## src/rtl/bishift_pkg.sv

```systemverilog
// Shared types and helpers for the data-reversal bidirectional shifter pipeline.
// A stage_t bundles one in-flight request: valid, partially shifted data and its control flags.
package bishift_pkg;

  localparam int DEF_WIDTH = 8;
  localparam int DEF_SELW  = 3;

  typedef struct packed {
    logic                 valid;
    logic [DEF_WIDTH-1:0] data;
    logic                 left;
    logic                 rot;
    logic [DEF_SELW-1:0]  sel;
  } stage_t;

  function automatic logic [DEF_WIDTH-1:0] bitrev(input logic [DEF_WIDTH-1:0] x);
    logic [DEF_WIDTH-1:0] r;
    for (int i = 0; i < DEF_WIDTH; i++) r[i] = x[DEF_WIDTH-1-i];
    return r;
  endfunction

endpackage

```

## src/rtl/bishift_stage.sv

```systemverilog
// One log-shifter level: right-shift or rotate by SHAMT when its sel bit is set, then register.
// It owns its valid bit and loads whenever it is empty or its contents leave this cycle.
module bishift_stage
  import bishift_pkg::*;
#(
  parameter int SHAMT = 1
) (
  input  logic   clk,
  input  logic   rst_n,
  input  stage_t up,
  input  logic   dn_ready,
  output logic   up_ready,
  output stage_t q
);

  localparam int W = DEF_WIDTH;
  localparam int K = $clog2(SHAMT);

  logic   adv;
  stage_t nxt;

  always_comb begin
    adv      = q.valid & dn_ready;
    up_ready = !q.valid | adv;
    nxt      = up;
    if (up.sel[K]) begin
      if (up.rot) nxt.data = (up.data >> SHAMT) | (up.data << (W - SHAMT));
      else        nxt.data = up.data >> SHAMT;
    end
  end

  // Data only changes on a real load, so a drained stage keeps its last contents.
  always_ff @(posedge clk or negedge rst_n) begin
    if (!rst_n) begin
      q <= '0;
    end else if (up_ready && up.valid) begin
      q <= nxt;
    end else if (adv) begin
      q.valid <= 1'b0;
    end
  end

endmodule

```

## src/rtl/bishift_datarev_pipe.sv

```systemverilog
// Pipelined bidirectional shifter: left shifts are done as reverse / right-shift / reverse.
// One log level per register stage, valid/ready on both sides, ready ripples back combinationally.
module bishift_datarev_pipe
  import bishift_pkg::*;
#(
  parameter int WIDTH = DEF_WIDTH,
  parameter int SELW  = DEF_SELW
) (
  input  logic             clk,
  input  logic             rst_n,
  input  logic             in_valid,
  output logic             in_ready,
  input  logic [WIDTH-1:0] in_data,
  input  logic             in_left,
  input  logic             in_rot,
  input  logic [SELW-1:0]  in_sel,
  output logic             out_valid,
  input  logic             out_ready,
  output logic [WIDTH-1:0] out_data,
  output logic             out_left
);

  // The stage record is sized by the package, so the instance must match it.
  if (WIDTH != DEF_WIDTH || SELW != DEF_SELW || WIDTH != (1 << SELW)) begin : g_bad_param
    $error("bishift_datarev_pipe: WIDTH/SELW must match bishift_pkg defaults");
  end

  stage_t entry;
  stage_t last;

  always_comb begin
    entry.valid = in_valid;
    entry.data  = in_left ? bitrev(in_data) : in_data;
    entry.left  = in_left;
    entry.rot   = in_rot;
    entry.sel   = in_sel;
  end

  for (genvar k = 0; k < SELW; k++) begin : g_st
    stage_t up_s;
    stage_t q;
    logic   up_rdy;
    logic   dn_rdy;

    if (k == 0) begin : g_first
      assign up_s = entry;
    end else begin : g_mid
      assign up_s = g_st[k-1].q;
    end

    if (k == SELW - 1) begin : g_tail
      assign dn_rdy = out_ready;
    end else begin : g_link
      assign dn_rdy = g_st[k+1].up_rdy;
    end

    bishift_stage #(.SHAMT(1 << k)) u_stage (
      .clk      (clk),
      .rst_n    (rst_n),
      .up       (up_s),
      .dn_ready (dn_rdy),
      .up_ready (up_rdy),
      .q        (q)
    );
  end

  assign last      = g_st[SELW-1].q;
  assign in_ready  = g_st[0].up_rdy;
  assign out_valid = last.valid;
  assign out_left  = last.left;
  assign out_data  = last.left ? bitrev(last.data) : last.data;

endmodule
```

## config.mk

```make
export PLATFORM = ihp-sg13g2
export DESIGN_NAME = bishift_datarev_pipe
export DESIGN_NICKNAME = d
export VERILOG_FILES = /design/src/rtl/bishift_pkg.sv /design/src/rtl/bishift_stage.sv /design/src/rtl/bishift_datarev_pipe.sv
export SDC_FILE = /design/constraint.sdc
export NUM_CORES = 1
export LEC_CHECK = 0
export ABC_AREA = 0
export BUFFER_PORTS_ARGS = -buffer_cell sg13g2_buf_2
export CORE_MARGIN = 30
export CORE_UTILIZATION = 39
export DETAILED_ROUTE_END_ITERATION = 6
export SYNTH_ARGS = -nofsm -noshare
export SYNTH_HDL_FRONTEND = slang
export SYNTH_HIERARCHICAL = 1
export SYNTH_SLANG_ARGS = --single-unit
```

## constraint.sdc

```tcl
create_clock -name clk -period 2 [get_ports clk]
set_input_delay 0.2 -clock clk [delete_from_list [all_inputs] [get_ports clk]]
set_output_delay 0.2 -clock clk [all_outputs]
set_load 0.02 [all_outputs]
```

==> out/qor.tcl, run 1 <==
set qor(antenna_found_initial) 0
set qor(largest_register_ffs) 35
set qor(grt_pass1_wl_um) 7490
set qor(dr_total_vias) 1033
set qor(dpl_cell_area_sq_um) 3510
set qor(antenna_cells) 0
set qor(place.port_buffers) 27
set qor(commonest_non_fill_non_tap_cells_in_the_layout) {56 x sg13g2_mux2_1, 35 x sg13g2_dfrbpq_1, 27 x sg13g2_buf_2}
set qor(critical_path.max_fanout) 8
set qor(final_layout_size_suffix_gt1_frac) 0.279
set qor(grt_usage) 0.0293
set qor(final_core_area_utilization) 0.437
set qor(layoutNonFillerInstCount) 183
set qor(maxCapViolations) 0
set qor(cts_buffers) 9
set qor(floorplan.core_area_sq_um) 8400
set qor(fanout_violations) 0
set qor(most_common_cell_after_layout_fill_and_taps_aside) {sg13g2_mux2_1}
set qor(hold_path.class) {in2reg}
set qor(die_height_um) 153
set qor(timing.final.crit_period_ns) 1.15
set qor(timing.final.ws_setup_ns) 0.849
set qor(path_cells) {nand2b_2 -> nand2b_2 -> nand2b_2 -> nand2_2 -> buf_1 -> mux2_2}
set qor(root_buffer) {sg13g2_buf_4}
set qor(timing.setup.tns_ns) 0
set qor(route.detailed.vias_per_inst) 5.64
set qor(slew_headroom) 0.911
set qor(peakVddDrop_uv) 2130
set qor(boundaryPins) 28
set qor(cts.sinks) 35
set qor(slowest_cell_on_the_critical_path) {sg13g2_mux2_2}
set qor(insertion_delay_ns) 0.22
set qor(pre_cts_slack_ns) 0.728
set qor(timing_max_transition_violations_final) 0
set qor(route.final.wire_length_um) 4740
set qor(timing.final.crit_share) 0.575
set qor(crit_top_cell) {sg13g2_nand2b_2}
set qor(hold-worst-slack_ns) 0.162
set qor(layout.nets) 197
set qor(regMostFlops) {g_st.u_stage/q}
set qor(detail-route-antenna-nets) 0
set qor(remaining_drc_errors) 0
set qor(netlist_instances) 138
set qor(detailed_route_wire_length_per_cell_um) 25.9
set qor(drt_iter0_drc) 29
set qor(clock_path_buffers) 2
set qor(routability_congestion) 0.514
set qor(setup.worst_path.start_class) {flop}
set qor(max_freq_mhz) 869
set qor(finalClockSkew_ns) 0.00396
set qor(worst_pin_slew_ns) 0.224
set qor(wl_metal3_um) 2080
set qor(final_total_pwr_mw) 2.20
set qor(cp_data_required_time_ns) 2.10
set qor(grt_remaining_overflow) 0
set qor(powerDensity_nw_per_um2) 600
set qor(cts.repair.resized) 0
set qor(worst-setup-path-type) {reg2reg}
set qor(grt_setup_unrepaired) {no}
set qor(hold_viol_final) 0
set qor(finish.instance_area_sq_um) 3670
set qor(first_global_vias) 1189
set qor(largest_registers) {g_st.u_stage/q x35}
set qor(ys_warn_count) 6
set qor(metal4_wirelength_um) 0
set qor(endpoint_kind) {flop}
set qor(cts_tree) {done}
set qor(clkTransAtPathRegs_ns) 0.04
set qor(first_pass_iters) 3
set qor(count_of_endpoints_failing_setup_in_the_final_report) 0
set qor(std_cell_rows) 24
set qor(flow.area_growth_from_synthesis_pct) 8.59
set qor(dp_cells) 169
set qor(power.leakage_nw) 318
set qor(hpwl_um) 3910
set qor(area_of_the_mapped_netlist_sq_um) 3380
set qor(syn_area_cell_sq_um) 24.5
set qor(die_area_sq_um) 23400
set qor(nets_in_the_synthesized_netlist) 155
set qor(postCtsSetupBuffers) 0
set qor(grt_start_max_net_pins) 9
set qor(floorplan.initialDensity) 0.402
set qor(arrival_ns) 1.25
set qor(ctsHtreeMaxLevel) 3
set qor(timing.critical_path.slowest_cell_delay_ns) 0.22
set qor(run_status) {finished clean}
set qor(dieWidth_um) 153
set qor(tapcell.inserted) 0
set qor(cts_hold_buffers) 0
set qor(route.layer.metal2.wl_um) 2650
## power breakdown
group / internal [mW] / switching (mW)
sequential: 1.21 / 0.101
combinational: 0.343 / 0.223
clock: 0.172 / 0.151
total: 1.73 / 0.475
## metal layers
layer	part of all wire	GRT usage
Metal2	0.56	0.0725
Metal3	0.44	0.0472
Metal4	0	0
Metal5	0	0
## worst paths after layout
kind,startpoint,to,slack (ns),cells after the start
worst min-delay path,in_valid,g_st[0].u_stage/q[13]$_DFFE_PN0P_,0.16,2
worst max-delay path,g_st[2].u_stage/q[13]$_DFFE_PN0P_,g_st[0].u_stage/q[6]$_DFFE_PN0P_,0.85,6
worst max register to register,g_st[2].u_stage/q[13]$_DFFE_PN0P_,g_st[0].u_stage/q[6]$_DFFE_PN0P_,0.85,6
min in group asynchronous,rst_n,g_st[0].u_stage/q[4]$_DFFE_PN0P_,0.22,1
worst min register to register,g_st[0].u_stage/q[13]$_DFFE_PN0P_,g_st[1].u_stage/q[13]$_DFFE_PN0P_,0.32,1
max in group asynchronous,rst_n,g_st[1].u_stage/q[8]$_DFFE_PN0P_,1.28,3
## worst max-delay path, delay by kind of cell (launching register included)
| kind | cells | cell delay [ns] |
|---|---|---|
| and+or+nand+nor | 4 | 0.40 |
| muxes | 1 | 0.22 |
| buffers and inverters | 1 | 0.20 |
| DFF | 1 | 0.19 |
## layout make-up
type / count / area (sq um)
clock buffer: 9 / 131
clock inverter: 5 / 27.2
fill: 495 / 4740
inverter: 7 / 38.1
multi-input combinational: 88 / 1430
sequential: 35 / 1710
timing repair buffer: 39 / 332
Note: power is estimated with default switching activity, not from simulation.
==> run 2: changes to the inputs <==
--- a/config.mk
+++ b/config.mk
@@ -5,7 +5,7 @@
 export SDC_FILE = /design/constraint.sdc
 export NUM_CORES = 1
 export LEC_CHECK = 0
-export ABC_AREA = 0
+export ABC_AREA = 1
 export BUFFER_PORTS_ARGS = -buffer_cell sg13g2_buf_2
 export CORE_MARGIN = 30
 export CORE_UTILIZATION = 39
==> constraint.sdc (replaced) <==
create_clock -name clk -period 1.1 [get_ports clk]
set_input_delay 0.11 -clock clk [delete_from_list [all_inputs] [get_ports clk]]
set_output_delay 0.11 -clock clk [all_outputs]
set_load 0.02 [all_outputs]
==> out/qor.tcl, run 2 <==
set qor(area_used_by_multi_input_combinational_logic_sq_um) 1770
set qor(ctsHtreeMaxLevel) 3
set qor(timing.final.crit_period_ns) 0.988
set qor(largest_register_ffs) 35
set qor(worst_pin_slew_ns) 0.220
set qor(largest_registers) {g_st.u_stage/q x35}
set qor(first_global_vias) 1742
set qor(cts_buffers) 9
set qor(power_report.internal_total_mw) 3.03
set qor(syn_area_cell_sq_um) 14.5
set qor(worst-setup-path-type) {reg2out}
set qor(detailed_route_wire_length_per_cell_um) 17.7
set qor(netlist_instances) 277
set qor(route.detailed.vias_per_inst) 5.09
set qor(area_of_the_mapped_netlist_sq_um) 4030
set qor(antenna_cells) 0
set qor(floorplan.initialDensity) 0.405
set qor(postCtsSetupBuffers) 0
set qor(first_pass_iters) 4
set qor(timing_max_transition_violations_final) 0
set qor(critical_path.max_fanout) 8
set qor(switching_power_mw) 1.21
set qor(fanout_violations) 0
set qor(nets_in_the_synthesized_netlist) 294
set qor(comb_power_share) 0.281
set qor(routability_congestion) 0.510
set qor(ys_warn_count) 6
set qor(route.final.wire_length_um) 5760
set qor(die_height_um) 162
set qor(floorplan.core_area_sq_um) 9950
set qor(dr_total_vias) 1655
set qor(dp_cells) 311
set qor(run_status) {finished clean}
set qor(regMostFlops) {g_st.u_stage/q}
set qor(max_freq_mhz) 1010
set qor(setup.worst_path.start_class) {flop}
set qor(peakVddDrop_uv) 30000
set qor(clock_path_buffers) 2
set qor(grt_setup_unrepaired) {no}
set qor(final_total_pwr_mw) 4.24
set qor(grt_remaining_overflow) 0
set qor(cts_tree) {done}
set qor(hold_viol_final) 0
set qor(commonest_non_fill_non_tap_cells_in_the_layout) {90 x sg13g2_nand2_1, 73 x sg13g2_nand2_2, 36 x sg13g2_buf_2}
set qor(hold-worst-slack_ns) 0.0576
set qor(clkTransAtPathRegs_ns) 0.04
set qor(place.port_buffers) 27
set qor(hpwl_um) 4680
set qor(pwr-share-seq) 0.576
set qor(dieWidth_um) 162
set qor(insertion_delay_ns) 0.22
set qor(timing.setup.tns_ns) 0
set qor(cts.sinks) 35
set qor(arrival_ns) 0.88
set qor(powerDensity_nw_per_um2) 980
set qor(regToRegSetupSlack_ns) 0.14
set qor(layout.nets) 339
set qor(fillerInstances) 623
set qor(endpoint_kind) {output pin}
set qor(clockPowerShare) 0.143
set qor(detail-route-antenna-nets) 0
set qor(root_buffer) {sg13g2_buf_4}
set qor(maxCapViolations) 0
set qor(seq_area_sq_um) 1710
set qor(count_of_endpoints_failing_setup_in_the_final_report) 0
set qor(power.leakage_nw) 374
set qor(most_common_cell_after_layout_fill_and_taps_aside) {sg13g2_nand2_1}
set qor(antenna_found_initial) 0
set qor(layoutNonFillerInstCount) 325
set qor(swShare) 0.286
set qor(grt_start_max_net_pins) 9
set qor(grt_usage) 0.0317
set qor(slew_headroom) 0.912
set qor(cts_hold_buffers) 0
set qor(std_cell_rows) 26
set qor(tapcell.inserted) 0
set qor(drt_iter0_drc) 46
set qor(grt_pass1_wl_um) 9490
set qor(flow.area_growth_from_synthesis_pct) 7.43
set qor(final_layout_size_suffix_gt1_frac) 0.391
set qor(hold_path.class) {in2reg}
set qor(remaining_drc_errors) 0
set qor(die_area_sq_um) 26100
set qor(cts.repair.resized) 0
set qor(timing.final.crit_share) 0.898
set qor(boundaryPins) 28
set qor(cp_data_required_time_ns) 0.99
set qor(finalClockSkew_ns) 0.00266
-- run 2: changes by cell type in the layout (fill, tap and decap cells not counted), sizes merged --
cell,before,now
nand2,3,163
mux2,65,0
inv,12,36
o21ai,7,20
buf,48,54
nand2b,6,0
a21oi,0,5
nor2,0,5
-- run 2: power by group through the flow --
stage          Combinational [mW]  Sequential, mW  Clock, mW
2_1_floorplan                1.01            2.44          0
3_3_place_gp                 1.19            2.46          0
3_5_place_dp                 1.21            2.47          0
4_1_cts                      1.22            2.45      0.626
5_1_grt                      1.34            2.48      0.679
6_report                     1.19            2.44      0.607
-- run 2: metal layers --
layer | GRT usage | up-vias | share of wire | wire length [um]
Metal2 | 0.0764 | 693 | 0.54 | 3120
Metal1 | - | 955 | - | -
Metal3 | 0.0529 | 7 | 0.45 | 2610
Metal4 | 0 | 0 | 0.0045 | 26
Metal5 | 0 | - | 0 | 0
-- run 2: metrics by stage --
| step | instance area [sq um] | setup WS, ns | util |
|---|---|---|---|
| 3_3_place_gp | 4170 | 0.165 | 0.419 |
| 2_1_floorplan | 4030 | 0.173 | - |
| 3_5_place_dp | 4170 | 0.140 | 0.419 |
| 4_1_cts | 4330 | 0.0843 | 0.435 |
| 5_1_grt | 4330 | 0.0231 | 0.435 |
| 6_report | 4330 | 0.112 | 0.435 |
-- run 2: layout make-up --
class | count | area share
multi-input combinational | 200 | 0.410
sequential | 35 | 0.396
timing repair buffer | 45 | 0.0922
inverter | 31 | 0.0650
clock buffer | 9 | 0.0302
clock inverter | 5 | 0.00629
-- run 2: final timing paths --
path                                                     endpoint                              start  cells past startpoint
max in group asynchronous       g_st[2].u_stage/q[13]$_DFFE_PN0P_                              rst_n                      3
worst min-delay path             g_st[0].u_stage/q[2]$_DFFE_PN0P_                          in_sel[2]                      3
min in group asynchronous        g_st[0].u_stage/q[9]$_DFFE_PN0P_                              rst_n                      1
worst max register to register   g_st[0].u_stage/q[1]$_DFFE_PN0P_  g_st[2].u_stage/q[13]$_DFFE_PN0P_                      9
worst min register to register   g_st[1].u_stage/q[4]$_DFFE_PN0P_   g_st[1].u_stage/q[4]$_DFFE_PN0P_                      2
worst max-delay path                                  out_data[3]   g_st[2].u_stage/q[4]$_DFFE_PN0P_                      4
-- run 2: worst max-delay path, cell delays in order, from the launching register on --
cell             delay [ns]
sg13g2_dfrbpq_1        0.22
sg13g2_buf_2           0.20
sg13g2_nand2_1         0.10
sg13g2_nand2_2         0.05
sg13g2_buf_2           0.10
==> run 3: changes to the inputs <==
--- a/config.mk
+++ b/config.mk
@@ -10,6 +10,7 @@
 export CORE_MARGIN = 30
 export CORE_UTILIZATION = 39
 export DETAILED_ROUTE_END_ITERATION = 6
+export PLACE_DENSITY = 0.61
 export SYNTH_ARGS = -nofsm -noshare
 export SYNTH_HDL_FRONTEND = slang
 export SYNTH_HIERARCHICAL = 1
==> out/qor.tcl, run 3 (synthesis results as in run 2) <==
set qor(run_status) {finished clean}
set qor(endpoint_kind) {flop}
set qor(wl_metal3_um) 2350
set qor(cts_buffers) 9
set qor(route.layer.metal2.wl_um) 3260
set qor(routability_congestion) 0.499
set qor(hold_path.class) {in2reg}
set qor(largest_registers) {g_st.u_stage/q x35}
set qor(clkTransAtPathRegs_ns) 0.04
set qor(antenna_found_initial) 0
set qor(route.final.wire_length_um) 5690
set qor(min_from) {in_sel[1]}
set qor(worstReg2RegEnd) {g_st[0].u_stage/q[8]$_DFFE_PN0P_}
set qor(grt_pass1_wl_um) 9530
set qor(detailed_route_wire_length_per_cell_um) 17.4
set qor(die_area_sq_um) 26100
set qor(drt_iter0_drc) 54
set qor(power.leakage_nw) 369
set qor(regMostFlops) {g_st.u_stage/q}
set qor(cts_hold_buffers) 0
set qor(die_height_um) 162
set qor(hold_viol_final) 0
set qor(reg2reg_path_depth) 9
set qor(cts_tree) {done}
set qor(dieWidth_um) 162
set qor(crit_top_cell) {sg13g2_nand2_2}
set qor(final_layout_size_suffix_gt1_frac) 0.385
set qor(antenna_cells) 0
set qor(grt_remaining_overflow) 0
set qor(hpwl_um) 4720
set qor(remaining_drc_errors) 0
set qor(timing.final.crit_share) 0.893
set qor(detail-route-antenna-nets) 0
set qor(route.detailed.vias_per_inst) 4.94
set qor(cp_data_required_time_ns) 1.21
set qor(timing_max_transition_violations_final) 0
set qor(timing.final.crit_period_ns) 0.982
set qor(grt_setup_unrepaired) {no}
set qor(worst-setup-path-type) {reg2reg}
set qor(peakVddDrop_uv) 15000
set qor(setup.worst_path.start_class) {flop}
set qor(postCtsSetupBuffers) 0
set qor(clock_path_buffers) 2
set qor(grt_usage) 0.0326
set qor(root_buffer) {sg13g2_buf_4}
set qor(ctsHtreeMaxLevel) 3
set qor(metal4_wirelength_um) 72
set qor(slowest_cell_on_the_critical_path) {sg13g2_dfrbpq_1}
set qor(timing.setup.tns_ns) 0
set qor(boundaryPins) 28
set qor(worst_pin_slew_ns) 0.189
set qor(place.port_buffers) 27
set qor(timing.critical_path.slowest_cell_delay_ns) 0.19
set qor(largest_register_ffs) 35
set qor(first_global_vias) 1646
set qor(first_pass_iters) 5
set qor(maxCapViolations) 0
set qor(cts.sinks) 35
set qor(commonest_non_fill_non_tap_cells_in_the_layout) {90 x sg13g2_nand2_1, 73 x sg13g2_nand2_2, 35 x sg13g2_dfrbpq_1}
set qor(fanout_violations) 0
set qor(cts.repair.resized) 0
set qor(max_freq_mhz) 1020
set qor(hold-path-endpoint) {g_st[0].u_stage/q[1]$_DFFE_PN0P_}
set qor(flow.area_growth_from_synthesis_pct) 8.60
set qor(floorplan.core_area_sq_um) 9950
set qor(std_cell_rows) 26
set qor(finish.instance_area_sq_um) 4370
set qor(finalClockSkew_ns) 0.00343
set qor(hold_path_depth) 3
set qor(dr_total_vias) 1615
set qor(worst_r2r_startpoint) {g_st[2].u_stage/q[13]$_DFFE_PN0P_}
set qor(path_cells) {nand2_2 -> inv_4 -> nand2_2 -> inv_4 -> nand2_2 -> nand2_2 -> buf_1 -> nand2_1 -> nand2_2}
set qor(dpl_cell_area_sq_um) 4220
set qor(insertion_delay_ns) 0.22
set qor(critical_path.max_fanout) 7
set qor(tapcell.inserted) 0
set qor(layout.nets) 341
set qor(grt_start_max_net_pins) 9
set qor(count_of_endpoints_failing_setup_in_the_final_report) 0
set qor(slew_headroom) 0.924
set qor(arrival_ns) 1.09
set qor(powerDensity_nw_per_um2) 974
set qor(floorplan.initialDensity) 0.405
set qor(regToRegSetupSlack_ns) 0.12
set qor(most_common_cell_after_layout_fill_and_taps_aside) {sg13g2_nand2_1}
-- run 3: cell types whose count changed in the layout (fill, tap and decap cells not counted), sizes merged --
cell,before,now
buf,54,56
-- run 3: how the worst max path moves through the flow --
stage                                                  from                               end  slack [ns]  cells after the start
final                     g_st[2].u_stage/q[13]$_DFFE_PN0P_  g_st[0].u_stage/q[8]$_DFFE_PN0P_        0.12                      9
after global placement                            out_ready  g_st[0].u_stage/q[8]$_DFFE_PN0P_        0.13                     11
after CTS                 g_st[2].u_stage/q[13]$_DFFE_PN0P_  g_st[0].u_stage/q[8]$_DFFE_PN0P_        0.11                      9
after floorplan           g_st[2].u_stage/q[13]$_DFFE_PN0P_  g_st[0].u_stage/q[1]$_DFFE_PN0P_        0.17                      9
after detailed placement                          out_ready  g_st[0].u_stage/q[8]$_DFFE_PN0P_        0.12                     11
after global routing      g_st[2].u_stage/q[13]$_DFFE_PN0P_  g_st[0].u_stage/q[8]$_DFFE_PN0P_        0.02                      9
-- run 3: routing by layer --
| layer | part of all wire | GRT usage |
|---|---|---|
| Metal4 | 0.013 | 0 |
| Metal2 | 0.57 | 0.0855 |
| Metal5 | 0 | 0 |
| Metal3 | 0.41 | 0.0490 |
-- run 3: final cells by class --
type	count	area (sq um)
Clock buffer	9	131
Multi-Input combinational cell	200	1770
Clock inverter	5	27.2
Fill cell	644	5580
Timing Repair Buffer	47	446
Sequential cell	35	1710
Inverter	31	281
-- run 3: through the flow --
step / std cells / total power, mW / util / hold WS [ns] / worst slack, ns
2_1_floorplan: 277 / 3.44 / - / 0.207 / 0.173
3_3_place_gp: 313 / 3.69 / 0.424 / 0.284 / 0.133
3_5_place_dp: 313 / 3.71 / 0.424 / 0.284 / 0.117
4_1_cts: 327 / 4.33 / 0.439 / 0.0493 / 0.105
5_1_grt: 327 / 4.54 / 0.439 / 0.0321 / 0.0194
6_report: 327 / 4.26 / 0.439 / 0.0583 / 0.118
-- run 3: power by group --
part           internal (mW)  switching [mW]
logic                  0.501           0.715
registers               2.24           0.203
clock network          0.313           0.290
total                   3.05            1.21
-- run 3: critical path, delay by kind of cell (launching register included) --
| family | cells | cell delay, ns |
|---|---|---|
| AND/OR/NAND/NOR | 6 | 0.46 |
| flip-flops | 1 | 0.19 |
| buffers and inverters | 3 | 0.21 |
